[src/rtl/ram_access_arbiter_pkg.sv]
// ----------------------------------------------------------------------------
// ram_arb_pkg
// Shared types and defaults for the ram access arbiter.
//   arb_state_e : arbiter FSM state (CLEAR sweep, IDLE, ACCESS)
//   ARB_AW      : default ram address width
//   ARB_DW      : default ram data width
// ----------------------------------------------------------------------------
package ram_arb_pkg;

    localparam int ARB_AW = 4;
    localparam int ARB_DW = 4;

    typedef enum logic [1:0] {
        CLEAR  = 2'd0,
        IDLE   = 2'd1,
        ACCESS = 2'd2
    } arb_state_e;

endpackage

[src/rtl/ram_access_arbiter_if.sv]
// ----------------------------------------------------------------------------
// ram_access_arbiter_if
// Bundles the two requester ports and the ram pins seen by the arbiter.
//   req0/req1, we0/we1, addr0/1, wdata0/1 : requester -> arbiter
//   ack0/ack1, rdata0/1, ready            : arbiter -> requester
//   ram_en, ram_ab, ram_dbi               : arbiter -> ram
//   ram_dbo                               : ram -> arbiter (combinational read)
// Handshake: a requester raises reqN with weN/addrN/wdataN and holds all of
// them stable until it sees ackN high at a clock edge; ackN is high for
// exactly the one cycle in which the access is presented to the ram. A
// requester may keep reqN high after the ack to ask for the next access.
// Modports: slave = arbiter side, master = requesters plus ram model.
// ----------------------------------------------------------------------------
interface ram_access_arbiter_if
    import ram_arb_pkg::*;
#(
    parameter int AW = ARB_AW,
    parameter int DW = ARB_DW
);
    logic          req0;
    logic          req1;
    logic          we0;
    logic          we1;
    logic [AW-1:0] addr0;
    logic [AW-1:0] addr1;
    logic [DW-1:0] wdata0;
    logic [DW-1:0] wdata1;
    logic          ack0;
    logic          ack1;
    logic [DW-1:0] rdata0;
    logic [DW-1:0] rdata1;
    logic          ready;
    logic          ram_en;
    logic [AW-1:0] ram_ab;
    logic [DW-1:0] ram_dbi;
    logic [DW-1:0] ram_dbo;

    modport slave (
        input  req0, req1, we0, we1, addr0, addr1, wdata0, wdata1, ram_dbo,
        output ack0, ack1, rdata0, rdata1, ready, ram_en, ram_ab, ram_dbi
    );

    modport master (
        output req0, req1, we0, we1, addr0, addr1, wdata0, wdata1, ram_dbo,
        input  ack0, ack1, rdata0, rdata1, ready, ram_en, ram_ab, ram_dbi
    );

endinterface

[src/rtl/ram_access_arbiter_rr_pick2.sv]
// ----------------------------------------------------------------------------
// rr_pick2
// Combinational two-way round-robin picker.
//   i_req[1:0]  : request vector
//   i_last      : index served most recently (loses a tie)
//   i_mask_en   : when 1, request i_mask_idx is ignored
//   i_mask_idx  : index to ignore
//   o_valid     : at least one unmasked request
//   o_idx       : winning index (meaningful only when o_valid)
// ----------------------------------------------------------------------------
module rr_pick2 (
    input  logic [1:0] i_req,
    input  logic       i_last,
    input  logic       i_mask_en,
    input  logic       i_mask_idx,
    output logic       o_valid,
    output logic       o_idx
);

    logic [1:0] w_req_m;

    always_comb begin
        w_req_m = i_req;
        if (i_mask_en) begin
            w_req_m[i_mask_idx] = 1'b0;
        end
        o_valid = |w_req_m;
        // A tie goes to the requester that was not served last; otherwise
        // the single remaining request wins.
        o_idx   = (w_req_m == 2'b11) ? ~i_last : w_req_m[1];
    end

endmodule

[src/rtl/ram_access_arbiter.sv]
// ----------------------------------------------------------------------------
// ram_access_arbiter
// Shares a single-port ram (async read, sync write) between two requesters:
// requester 0 (button/edit path) and requester 1 (display-scan path). After
// reset it writes CLR_VAL to every word, then grants one access per cycle in
// round-robin order. It owns the ram enable, address and write-data pins.
// Ports:
//   clk          : clock, all state on posedge
//   rst_n        : synchronous active-low reset
//   bus          : requester handshake + ram pins (slave modport)
//   o_dbg_state  : current FSM state
// ----------------------------------------------------------------------------
module ram_access_arbiter
    import ram_arb_pkg::*;
#(
    parameter int            AW      = ARB_AW,
    parameter int            DW      = ARB_DW,
    parameter logic [DW-1:0] CLR_VAL = '0
) (
    input  logic                  clk,
    input  logic                  rst_n,
    ram_access_arbiter_if.slave   bus,
    output arb_state_e            o_dbg_state
);

    // Last word of the clear sweep; the counter is one bit wider so the
    // terminal compare never aliases back onto word 0.
    localparam logic [AW:0] CLR_LAST = {1'b0, {AW{1'b1}}};

    arb_state_e    r_state;
    arb_state_e    w_state_nxt;
    logic          r_owner;
    logic          w_owner_nxt;
    logic          r_last;
    logic [AW:0]   r_clr_cnt;
    logic [DW-1:0] r_rdata0;
    logic [DW-1:0] r_rdata1;

    logic          w_pick_valid;
    logic          w_pick_idx;

    logic          w_sel_we;
    logic [AW-1:0] w_sel_addr;
    logic [DW-1:0] w_sel_wdata;

    logic          w_ram_en;
    logic [AW-1:0] w_ram_ab;
    logic [DW-1:0] w_ram_dbi;
    logic          w_ack0;
    logic          w_ack1;
    logic          w_ready;

    assign w_sel_we    = r_owner ? bus.we1    : bus.we0;
    assign w_sel_addr  = r_owner ? bus.addr1  : bus.addr0;
    assign w_sel_wdata = r_owner ? bus.wdata1 : bus.wdata0;

    // During ACCESS the owner's req is still high in its ack cycle, so it is
    // masked out; otherwise a lone requester would be granted twice in a row.
    rr_pick2 u_pick (
        .i_req      ({bus.req1, bus.req0}),
        .i_last     (r_last),
        .i_mask_en  (r_state == ACCESS),
        .i_mask_idx (r_owner),
        .o_valid    (w_pick_valid),
        .o_idx      (w_pick_idx)
    );

    // ---------------- state register ----------------
    always_ff @(posedge clk) begin
        if (!rst_n) begin
            r_state   <= CLEAR;
            r_owner   <= 1'b0;
            r_last    <= 1'b1;
            r_clr_cnt <= '0;
        end else begin
            r_state <= w_state_nxt;
            r_owner <= w_owner_nxt;
            if (r_state == CLEAR) begin
                r_clr_cnt <= r_clr_cnt + 1'b1;
            end
            if (r_state == ACCESS) begin
                r_last <= r_owner;
            end
        end
    end

    // ---------------- next-state logic ----------------
    always_comb begin
        w_state_nxt = r_state;
        w_owner_nxt = r_owner;
        case (r_state)
            CLEAR: begin
                if (r_clr_cnt == CLR_LAST) begin
                    w_state_nxt = IDLE;
                end
            end
            IDLE, ACCESS: begin
                if (w_pick_valid) begin
                    w_state_nxt = ACCESS;
                    w_owner_nxt = w_pick_idx;
                end else begin
                    w_state_nxt = IDLE;
                end
            end
            default: begin
                w_state_nxt = CLEAR;
            end
        endcase
    end

    // ---------------- output logic ----------------
    // Everything is gated by rst_n so that a reset landing in an ACCESS
    // cycle abandons the access: no ack and no ram write.
    always_comb begin
        w_ram_en  = 1'b0;
        w_ram_ab  = '0;
        w_ram_dbi = '0;
        w_ack0    = 1'b0;
        w_ack1    = 1'b0;
        w_ready   = 1'b0;
        if (rst_n) begin
            case (r_state)
                CLEAR: begin
                    w_ram_en  = 1'b1;
                    w_ram_ab  = r_clr_cnt[AW-1:0];
                    w_ram_dbi = CLR_VAL;
                end
                IDLE: begin
                    w_ready = 1'b1;
                end
                ACCESS: begin
                    w_ready   = 1'b1;
                    w_ram_en  = w_sel_we;
                    w_ram_ab  = w_sel_addr;
                    w_ram_dbi = w_sel_wdata;
                    w_ack0    = ~r_owner;
                    w_ack1    = r_owner;
                end
                default: begin
                    w_ready = 1'b0;
                end
            endcase
        end
    end

    // ---------------- read data registers ----------------
    always_ff @(posedge clk) begin
        if (!rst_n) begin
            r_rdata0 <= '0;
            r_rdata1 <= '0;
        end else if (r_state == ACCESS && !w_sel_we) begin
            if (r_owner) begin
                r_rdata1 <= bus.ram_dbo;
            end else begin
                r_rdata0 <= bus.ram_dbo;
            end
        end
    end

    assign bus.ram_en   = w_ram_en;
    assign bus.ram_ab   = w_ram_ab;
    assign bus.ram_dbi  = w_ram_dbi;
    assign bus.ack0     = w_ack0;
    assign bus.ack1     = w_ack1;
    assign bus.ready    = w_ready;
    assign bus.rdata0   = r_rdata0;
    assign bus.rdata1   = r_rdata1;
    assign o_dbg_state  = r_state;

endmodule

[src/flat_wrapper.sv]
// flat-port wrapper written by rule: the top's interface ports become plain ports
module ram_access_arbiter_flat import ram_arb_pkg::*;
#(
    parameter int            AW      = ARB_AW,
    parameter int            DW      = ARB_DW,
    parameter logic [DW-1:0] CLR_VAL = '0
)
  (clk, rst_n, o_dbg_state, bus_req0, bus_req1, bus_we0, bus_we1, bus_addr0, bus_addr1, bus_wdata0, bus_wdata1, bus_ram_dbo, bus_ack0, bus_ack1, bus_rdata0, bus_rdata1, bus_ready, bus_ram_en, bus_ram_ab, bus_ram_dbi);
  ram_access_arbiter_if #(.AW(AW), .DW(DW)) bus_i ();
  input  logic clk;
  input  logic rst_n;
  output arb_state_e o_dbg_state;
  input wire logic [$bits(bus_i.req0)-1:0] bus_req0;
  input wire logic [$bits(bus_i.req1)-1:0] bus_req1;
  input wire logic [$bits(bus_i.we0)-1:0] bus_we0;
  input wire logic [$bits(bus_i.we1)-1:0] bus_we1;
  input wire logic [$bits(bus_i.addr0)-1:0] bus_addr0;
  input wire logic [$bits(bus_i.addr1)-1:0] bus_addr1;
  input wire logic [$bits(bus_i.wdata0)-1:0] bus_wdata0;
  input wire logic [$bits(bus_i.wdata1)-1:0] bus_wdata1;
  input wire logic [$bits(bus_i.ram_dbo)-1:0] bus_ram_dbo;
  output wire logic [$bits(bus_i.ack0)-1:0] bus_ack0;
  output wire logic [$bits(bus_i.ack1)-1:0] bus_ack1;
  output wire logic [$bits(bus_i.rdata0)-1:0] bus_rdata0;
  output wire logic [$bits(bus_i.rdata1)-1:0] bus_rdata1;
  output wire logic [$bits(bus_i.ready)-1:0] bus_ready;
  output wire logic [$bits(bus_i.ram_en)-1:0] bus_ram_en;
  output wire logic [$bits(bus_i.ram_ab)-1:0] bus_ram_ab;
  output wire logic [$bits(bus_i.ram_dbi)-1:0] bus_ram_dbi;
  assign bus_i.req0 = bus_req0;
  assign bus_i.req1 = bus_req1;
  assign bus_i.we0 = bus_we0;
  assign bus_i.we1 = bus_we1;
  assign bus_i.addr0 = bus_addr0;
  assign bus_i.addr1 = bus_addr1;
  assign bus_i.wdata0 = bus_wdata0;
  assign bus_i.wdata1 = bus_wdata1;
  assign bus_i.ram_dbo = bus_ram_dbo;
  assign bus_ack0 = bus_i.ack0;
  assign bus_ack1 = bus_i.ack1;
  assign bus_rdata0 = bus_i.rdata0;
  assign bus_rdata1 = bus_i.rdata1;
  assign bus_ready = bus_i.ready;
  assign bus_ram_en = bus_i.ram_en;
  assign bus_ram_ab = bus_i.ram_ab;
  assign bus_ram_dbi = bus_i.ram_dbi;
  ram_access_arbiter #(.AW(AW), .DW(DW), .CLR_VAL(CLR_VAL)) u_core (.clk(clk), .rst_n(rst_n), .bus(bus_i), .o_dbg_state(o_dbg_state));
endmodule
[config.mk]
export PLATFORM = asap7
export DESIGN_NAME = ram_access_arbiter_flat
export DESIGN_NICKNAME = d
export VERILOG_FILES = /design/src/rtl/ram_access_arbiter_pkg.sv /design/src/rtl/ram_access_arbiter_if.sv /design/src/rtl/ram_access_arbiter_rr_pick2.sv /design/src/rtl/ram_access_arbiter.sv /design/src/flat_wrapper.sv
export SDC_FILE = /design/constraint.sdc
export NUM_CORES = 1
export LEC_CHECK = 0
export BUFFER_PORTS_ARGS = -buffer_cell BUFx2_ASAP7_75t_R
export CAP_MARGIN = 15
export CORE_ASPECT_RATIO = 0.6
export CORE_UTILIZATION = 51
export CORNER = TC
export DETAILED_ROUTE_END_ITERATION = 8
export HOLD_SLACK_MARGIN = 15.0
export PLACE_DENSITY = 0.94
export SLEW_MARGIN = 20
export SYNTH_ARGS = -nofsm -noshare
export SYNTH_HDL_FRONTEND = slang
export SYNTH_SLANG_ARGS = --single-unit
[constraint.sdc]
# times in ps, capacitances in fF
create_clock -name clk -period 432 [get_ports clk]
set_input_delay 43.2 -clock clk [delete_from_list [all_inputs] [get_ports clk]]
set_output_delay 43.2 -clock clk [all_outputs]
set_load 0.5 [all_outputs]
==> flow_summary.toml, run 1 <==
[outcome]
outcome = "finished clean"

[final_layout]
antenna_cells = 0
drive_above_1_share_pct = 52.3
finalNetCount = 180
area_growth_pct = 27.0
utilization_pct = 69.4
finalInstanceArea_um2 = 17.6

[die]
die-height_um = 6.03
core_region_area_um2 = 25.3
num_io_pins = 48
num_rows = 14
initial_cell_density_of_the_core_pct = 54.7
floorplan.die.width_um = 8.72
die_ar_um2 = 52.6

[drt]
m4RoutedLength_um = 49
postRouteWirelength_um = 316
ant_nets = 0
detail_route.drc_violations = 0
viasPerCell = 6.90
drt_pass1_iterations = 2
detailroute.wirelength.m3_um = 131
detail_route.iter0.violations = 11
routedWlPerCell_um = 1.75
route.vias.total = 1248
detail_route.wirelength.m2_um = 122

[grt]
grt_remaining_overflow = 0
wire_length_of_the_first_global_routing_pass_um = 502
grt_start_max_net_pins = 29
grt_usage_pct = 7.58
number_of_global_route_vias_before_repair = 1104

[timing]
worst_slew_margin_rel_pct = 70.0
fmax_mhz = 2980
tns_ps = 0
hold_viol_final = 0
grt_setup_unrepaired = "false"
worst_slew_pin_slew_ps = 96.1
finalSetupViolations = 0
worst_clock_skew_ps = 2.85
drv_slew = 0
post-route-min-period_ps = 336
post-route-period-util_pct = 77.8

[clock_tree]
cts.hold.buffers_added = 0
clock_sinks = 17
ctsLongestPathBuffers = 2
cts_buffers = 3
clock_tree.htree_level_count = 1
cts-root-buf = "BUFx2"
clk_pin_slew_worst_setup_hold_paths_ps = 29
post-cts-setup-buffers = 0
tritoncts = "done"
clkLatencyLatePin_ps = 44
cts_resized = 0

[setup_path]
required_worst_endpoint_ps = 389
cp_data_arrival_time_ps = 293
setup.worst_path.start_class = "flop"
critical_path_end_type = "primary output"
timing.critical_path.fanout_max = 8
worst-setup-path-type = "flop to primary output"
reg2reg_slack_ps = 172

[yosys]
postSynthNetCount = 136
yosys-top-cells-count = "17 x DFFHQNx1, 15 x INVx1, 14 x NAND2x1"
syn-instance-count = 110
synthesis.area_per_instance_um2 = 0.126
post_synth_main_area_contributors = "DFFHQNx1 36%, OA211x2 9.3%, NAND2x1 8.9%"
synth.most_common_cell = "DFFHQNx1"
ys_ff_latch = 17
yosys.cell_types.count = 24
synth-seq-area-share_pct = 35.8
synth_area_um2 = 13.8
yosys.area.top_type = "DFFHQNx1"
synth-main-ff-cell = "DFFHQNx1"
synth_largest_type_area_fraction_pct = 35.8
ys_async_sr_fraction_pct = 0
ys.warnings.count = 1

[power_and_ir_drop]
vdd_drop_max_v = 0.00126
power.density_cell_area_mw_per_mm2 = 4650
power.leakage_nw = 17.3

[min_path]
worstHoldPathType = "input pin to flop"

[place]
io_buffer_count = 47
finalWeightedCongestion = 0.520
dp.final_hpwl_um = 255
placed_instance_area_um2 = 17.3

[run]
max-cap-violations = 0
-- cell usage in the layout (no fill, tap or decap), types with 3 or more instances in the layout --
cell type,count
AO21x1,3
BUFx2,51
AND3x1,8
OA211x2,11
INVx1,15
AO32x1,4
DFFHQNx1,17
AND2x2,8
AO222x2,3
NAND2x1,14
OR4x1,3
-- worst paths after layout --
check / start / cells past startpoint / end
hold reg to reg: u_core.r_clr_cnt[4]$_SDFFE_PN0P_ / 2 / u_core.o_dbg_state[0]$_SDFFE_PN0P_
setup / recovery: u_core.o_dbg_state[1]$_SDFFE_PN0P_ / 5 / bus_ram_ab[2]
setup reg to reg: u_core.o_dbg_state[0]$_SDFFE_PN0P_ / 4 / u_core.bus.rdata1[2]$_SDFFE_PN0P_
hold / removal: bus_ram_dbo[1] / 2 / u_core.bus.rdata1[1]$_SDFFE_PN0P_
-- routing by layer --
metal  vias up  share of wire [%]  track usage (%)
M1         470                  -                -
M2         657                 39             17.6
M3         101                 41             13.2
M4          20                 16             4.18
M5           0                3.8             2.00
M6           0                  0                0
M7           -                  0                0
-- sequential cells by signal, indices dropped and copies added (netlist names) --
signal,cells
u_core.bus.rdata0,4
u_core.bus.rdata1,4
u_core.o_dbg_state,2
u_core.r_clr_cnt,5
u_core.r_last,1
u_core.r_owner,1
-- cell families after synthesis --
logic type      share of synthesized area, %
xor+xnor                                2.32
simple gates                            25.0
compound gates                          25.6
buf+inv                                 11.3
flops                                   35.8
-- cell type report --
class / count / area, µm²
well taps: 28 / 0.816
flip-flops and latches: 17 / 4.96
repair buffers: 47 / 3.43
inverters: 16 / 0.758
multi-input cells: 69 / 7.32
fillers: 127 / 7.74
clock buffers: 4 / 0.292
-- worst max-delay path, stage by stage, from the launching register on --
cell and delay, ps:
DFFHQNx1 95, INVx5 22, AND2x2 28, AND3x1 33, AO222x2 48, BUFx2 20
-- metrics by stage --
| step | hold WS (ps) | power (mW) | instances | worst slack, ps |
|---|---|---|---|---|
| after floorplan | 62.6 | 0.0546 | 110 | 206 |
| after global placement | 66.5 | 0.0594 | 177 | 161 |
| after detailed placement | 67.7 | 0.0596 | 177 | 154 |
| after CTS | 27.8 | 0.0816 | 181 | 99.8 |
| after global routing | 25.1 | 0.0837 | 181 | 89.0 |
| final | 27.6 | 0.0816 | 181 | 96.0 |
-- power breakdown --
part | internal (mW) | switching, mW | total [mW]
Clock | 0.00946 | 0.0145 | 0.0240
Sequential | 0.0469 | 0.00101 | 0.0479
Combinational | 0.00578 | 0.00393 | 0.00972
Total | 0.0622 | 0.0195 | 0.0816
Note: power is estimated with default switching activity, not from simulation.
==> inputs of run 2 (changes only) <==
--- a/config.mk
+++ b/config.mk
@@ -8,11 +8,11 @@
 export BUFFER_PORTS_ARGS = -buffer_cell BUFx2_ASAP7_75t_R
 export CAP_MARGIN = 15
 export CORE_ASPECT_RATIO = 0.6
-export CORE_UTILIZATION = 51
+export CORE_UTILIZATION = 48
 export CORNER = TC
 export DETAILED_ROUTE_END_ITERATION = 8
 export HOLD_SLACK_MARGIN = 15.0
-export PLACE_DENSITY = 0.94
+export PLACE_DENSITY = 0.9
 export SLEW_MARGIN = 20
 export SYNTH_ARGS = -nofsm -noshare
 export SYNTH_HDL_FRONTEND = slang
==> constraint.sdc (replaced) <==
# times in ps, capacitances in fF
create_clock -name clk -period 320 [get_ports clk]
set_input_delay 32 -clock clk [delete_from_list [all_inputs] [get_ports clk]]
set_output_delay 32 -clock clk [all_outputs]
set_load 0.5 [all_outputs]
==> flow_summary.toml, run 2 (synthesis gave the netlist of run 1 again) <==
[outcome]
outcome = "finished clean"

[clock_tree]
cts_buffers = 3
ctsLongestPathBuffers = 2
cts-root-buf = "BUFx2"
tritoncts = "done"
clock_sinks = 17
clkLatencyLatePin_ps = 45
clk_pin_slew_worst_setup_hold_paths_ps = 32
clock_tree.htree_level_count = 1

[setup_path]
cp_data_arrival_time_ps = 275
worst-setup-path-type = "flop to primary output"
timing.critical_path.fanout_max = 11
setup.worst_path.start_class = "flop"
setup.worst_path.start = "u_core.o_dbg_state[0]$_SDFFE_PN0P_"
critical_path_end_type = "primary output"
required_worst_endpoint_ps = 288
reg2reg_from = "u_core.o_dbg_state[1]$_SDFFE_PN0P_"

[power_and_ir_drop]
netSwitchingPower_mw = 0.0277
vdd_drop_max_v = 0.00170
clock_power_share_pct = 35.6
combPwrFrac_pct = 11.4
power.leakage_nw = 18.3
share_seq_of_total_power_pct = 53.0
p_int_mw = 0.0945
power_switching_share_pct = 22.7
power.density_cell_area_mw_per_mm2 = 6700

[drt]
detail_route.iter0.violations = 46
detailroute.wirelength.m3_um = 159
postRouteWirelength_um = 324
m4RoutedLength_um = 31
detail_route.drc_violations = 0
ant_nets = 0
maxUsedRoutingLayer = "M5"
routedWlPerCell_um = 1.71
viasPerCell = 6.58
route.vias.total = 1244
detail_route.wirelength.m2_um = 111
drt_pass1_iterations = 3

[die]
num_rows = 15
die-height_um = 6.16
core_region_area_um2 = 27.8
die_ar_um2 = 55.0
initial_cell_density_of_the_core_pct = 49.8
floorplan.die.width_um = 8.93
num_io_pins = 48

[final_layout]
antenna_cells = 0
flip_flop_count_of_the_largest_register_after_layout = 5
area_growth_pct = 31.9
most-common-layout-cells = "54 x BUFx2, 15 x INVx1, 15 x DFFHQNx1, 14 x NAND2x1, 11 x OA211x2"
registers.top_by_ff_count = "u_core.r_clr_cnt"
commonest_non_fill_non_tap_cell_in_the_layout = "BUFx2"
finalNetCount = 186
drive_above_1_share_pct = 55.3

[timing]
hold_viol_final = 0
post-route-min-period_ps = 307
tns_ps = 0
worst_slew_margin_rel_pct = 72.2
post-route-period-util_pct = 96.0
worst_clock_skew_ps = 3.80
grt_setup_unrepaired = "false"
worst_setup_slack_final_ps = 12.8
finalSetupViolations = 0
fmax_mhz = 3260
worst_slew_pin_slew_ps = 89.0
drv_slew = 0

[place]
dp.final_hpwl_um = 251
place_ws_ps = 50.3
io_buffer_count = 47
finalWeightedCongestion = 0.476

[min_path]
worstHoldPathType = "input pin to flop"
hp-start = "bus_req0"

[grt]
grt_remaining_overflow = 0
grt_usage_pct = 7.44
number_of_global_route_vias_before_repair = 1206
wire_length_of_the_first_global_routing_pass_um = 514
grt_start_max_net_pins = 29

[run]
max-cap-violations = 0
-- run 2: area by class of cell --
type	count	area (µm²)
fillers	147	9.52
multi-input cells	69	7.32
flip-flops and latches	17	4.99
repair buffers	53	3.89
well taps	30	0.875
inverters	16	0.758
clock buffers	4	0.423
-- run 2: path summary, 6_finish.rpt --
path,slack (ps),to,cells after the start
worst min register to register,68,u_core.r_last$_SDFFE_PN1P_,2
worst max-delay path,13,bus_ram_ab[2],4
worst max register to register,70,u_core.r_clr_cnt[4]$_SDFFE_PN0P_,5
worst min-delay path,26,u_core.r_owner$_SDFFE_PN0P_,3
-- run 2: timing repair --
action | in CTS | in global routing
pin swaps | 0 | 0
endpoints found under the setup margin | 7 | 7
hold endpoints to repair | 2 | 6
hold buffers | 1 | 3
setup buffers | 0 | 2
cloned | 0 | 0
gates resized for setup | 1 | 1
-- run 2: power by group through the flow --
stage	Combinational (mW)	Clock, mW	Sequential (mW)
6_report	0.0139	0.0436	0.0648
5_1_grt	0.0146	0.0458	0.0648
3_3_place_gp	0.0127	0	0.0675
4_1_cts	0.0132	0.0439	0.0647
3_5_place_dp	0.0130	0	0.0675
2_1_floorplan	0.00643	0	0.0673
-- run 2: critical path: stages, from the launching register on --
cell      delay [ps]
DFFHQNx2          88
AND2x2            37
AND3x1            34
AO222x2           49
BUFx2             20
-- run 2: routing by layer --
metal	global-route usage, %	vias to the layer above
M7	0	-
M6	0	0
M5	2.38	0
M4	3.83	31
M3	15.4	91
M2	14.7	640
M1	-	482
-- run 2: stage by stage --
stage | area [µm²] | cells | util [%] | hold WS [ps] | power (mW)
final | 18.3 | 189 | 65.7 | 26.1 | 0.122
after global routing | 18.3 | 189 | 65.7 | 26.2 | 0.125
after CTS | 17.8 | 184 | 64.3 | 15.1 | 0.122
after detailed placement | 17.3 | 179 | 62.4 | 68.3 | 0.0805
after global placement | 17.3 | 179 | 62.4 | 68.0 | 0.0802
after floorplan | 13.8 | 110 | - | 51.4 | 0.0737
==> inputs of run 3 (changes only) <==
--- a/config.mk
+++ b/config.mk
@@ -5,9 +5,10 @@
 export SDC_FILE = /design/constraint.sdc
 export NUM_CORES = 1
 export LEC_CHECK = 0
-export BUFFER_PORTS_ARGS = -buffer_cell BUFx2_ASAP7_75t_R
+export BUFFER_PORTS_ARGS = -buffer_cell BUFx3_ASAP7_75t_R
 export CAP_MARGIN = 15
 export CORE_ASPECT_RATIO = 0.6
+export CORE_MARGIN = 2
 export CORE_UTILIZATION = 48
 export CORNER = TC
 export DETAILED_ROUTE_END_ITERATION = 8
==> constraint.sdc (replaced) <==
# times in ps, capacitances in fF
create_clock -name clk -period 320 [get_ports clk]
set_input_delay 0 -clock clk [delete_from_list [all_inputs] [get_ports clk]]
set_output_delay 0 -clock clk [all_outputs]
set_load 0.5 [all_outputs]
==> flow_summary.toml, run 3 (synthesis gave the netlist of run 1 again) <==
[run]
max-cap-violations = 0

[clock_tree]
tritoncts = "done"
clkLatencyLatePin_ps = 45
clk_pin_slew_worst_setup_hold_paths_ps = 30
clock_sinks = 17
clock_tree.htree_level_count = 1
cts_buffers = 3
ctsLongestPathBuffers = 2
post-cts-setup-buffers = 0
cts-root-buf = "BUFx2"

[power_and_ir_drop]
share_seq_of_total_power_pct = 56.1
power_switching_share_pct = 23.8
power.leakage_nw = 20.7
clock_power_share_pct = 28.3
combPwrFrac_pct = 15.6
vdd_drop_max_v = 0.00147
total_power_mw = 0.116
power.density_cell_area_mw_per_mm2 = 5970
p_int_mw = 0.0880
netSwitchingPower_mw = 0.0275

[timing]
grt_setup_unrepaired = "false"
hold-worst-slack_ps = 17.8
hold_viol_final = 0
post-route-period-util_pct = 92.4
drv_slew = 0
worst_setup_slack_final_ps = 24.4
tns_ps = 0
post-route-min-period_ps = 296
finalSetupViolations = 0
worst_slew_pin_slew_ps = 99.9
worst_slew_margin_rel_pct = 68.8
fmax_mhz = 3380
worst_clock_skew_ps = 3.55

[final_layout]
finalNetCount = 195
area_growth_pct = 39.8
commonest_non_fill_non_tap_cell_in_the_layout = "BUFx3"
flip_flop_count_of_the_largest_register_after_layout = 5
drive_above_1_share_pct = 56.5
final-seq-area_um2 = 4.96
most-common-layout-cells = "47 x BUFx3, 19 x BUFx2, 17 x DFFHQNx1, 15 x INVx1, 14 x NAND2x1"
registers.top_by_ff_count = "u_core.r_clr_cnt"
antenna_cells = 0
n_fill_cell = 131
multi_input_comb_area_um2 = 7.32
utilization_pct = 74.6

[setup_path]
cp_cell_sequence = "INVx5 -> AND2x2 -> AND3x1 -> AO222x2 -> BUFx3"
cp_data_arrival_time_ps = 296
cp_slowest_cell = "DFFHQNx1"
critical_path_end_type = "primary output"
cp_slowest_stage_delay_ps = 96
timing.critical_path.fanout_max = 8
worst-setup-path-type = "flop to primary output"
required_worst_endpoint_ps = 320
setup.worst_path.start_class = "flop"

[grt]
grt_usage_pct = 5.49
wire_length_of_the_first_global_routing_pass_um = 617
grt_remaining_overflow = 0
number_of_global_route_vias_before_repair = 1174
grt_start_max_net_pins = 21

[drt]
drt_pass1_iterations = 2
route.vias.total = 1263
viasPerCell = 6.44
routedWlPerCell_um = 2.03
postRouteWirelength_um = 398
detail_route.iter0.violations = 40
detail_route.drc_violations = 0
ant_nets = 0

[place]
finalWeightedCongestion = 0.547
io_buffer_count = 47
place_ws_ps = 64.9
dp.final_hpwl_um = 301

[min_path]
worstHoldPathType = "input pin to flop"

[die]
num_io_pins = 48
floorplan.die.width_um = 10.9
initial_cell_density_of_the_core_pct = 53.4
core_region_area_um2 = 25.9
die_ar_um2 = 89.2
num_rows = 14
die-height_um = 8.16

[outcome]
outcome = "finished clean"
[run 3: cell count changes in the layout (fill, tap and decap cells not counted), sizes merged]
cell  before  now
BUF       57   66
[run 3: repair_timing]
item | 4_1_cts | 5_1_grt
resized for setup | 0 | 0
hold endpoints to repair | 17 | 0
setup endpoints to repair | 0 | 0
hold buffers | 15 | 0
[run 3: path summary, 6_finish.rpt]
check / cells past startpoint / end / slack [ps] / start
max: 5 / bus_ram_ab[2] / 24 / u_core.o_dbg_state[1]$_SDFFE_PN0P_
min: 4 / u_core.bus.rdata0[2]$_SDFFE_PN0P_ / 18 / bus_ram_dbo[2]
max reg2reg: 5 / u_core.bus.rdata0[1]$_SDFFE_PN0P_ / 43 / u_core.o_dbg_state[0]$_SDFFE_PN0P_
min reg2reg: 2 / u_core.r_last$_SDFFE_PN1P_ / 67 / u_core.r_last$_SDFFE_PN1P_
[run 3: routing by layer]
| layer | track usage (%) | part of all wire, % | wire, µm | vias to the layer above |
|---|---|---|---|---|
| M1 | - | - | - | 500 |
| M2 | 11.8 | 38 | 152 | 642 |
| M3 | 10.3 | 44 | 177 | 101 |
| M4 | 3.31 | 14 | 55 | 20 |
| M5 | 1.21 | 3.0 | 12 | 0 |
| M6 | 0 | 0 | 0 | 0 |
| M7 | 0 | 0 | 0 | - |
[run 3: stage by stage]
| stage | instance area, µm² | std cells |
|---|---|---|
| 6_report | 19.3 | 196 |
| 5_1_grt | 19.3 | 196 |
| 4_1_cts | 19.3 | 196 |
| 3_5_place_dp | 18.0 | 177 |
| 3_3_place_gp | 18.0 | 177 |
| 2_1_floorplan | 13.8 | 110 |
[run 3: layout make-up]
| type | instances | area share [%] |
|---|---|---|
| clock buffer | 4 | 1.51 |
| timing repair buffer | 62 | 26.9 |
| multi-input combinational | 69 | 37.8 |
| inverter | 16 | 3.92 |
| tap | 28 | 4.22 |
| sequential | 17 | 25.6 |
[run 3: power by group through the flow]
stage / Sequential, mW / Combinational, mW / Clock [mW]
6_report: 0.0648 / 0.0181 / 0.0327
5_1_grt: 0.0648 / 0.0188 / 0.0354
4_1_cts: 0.0648 / 0.0178 / 0.0329
3_5_place_dp: 0.0675 / 0.0151 / 0
3_3_place_gp: 0.0674 / 0.0150 / 0
2_1_floorplan: 0.0673 / 0.00643 / 0
[run 3: worst max-delay path, delay by kind of cell (launching register included)]
family          cells  cell delay, ps
simple gates        2              61
compound gates      1              48
flops               1              96
buf+inv             2              41
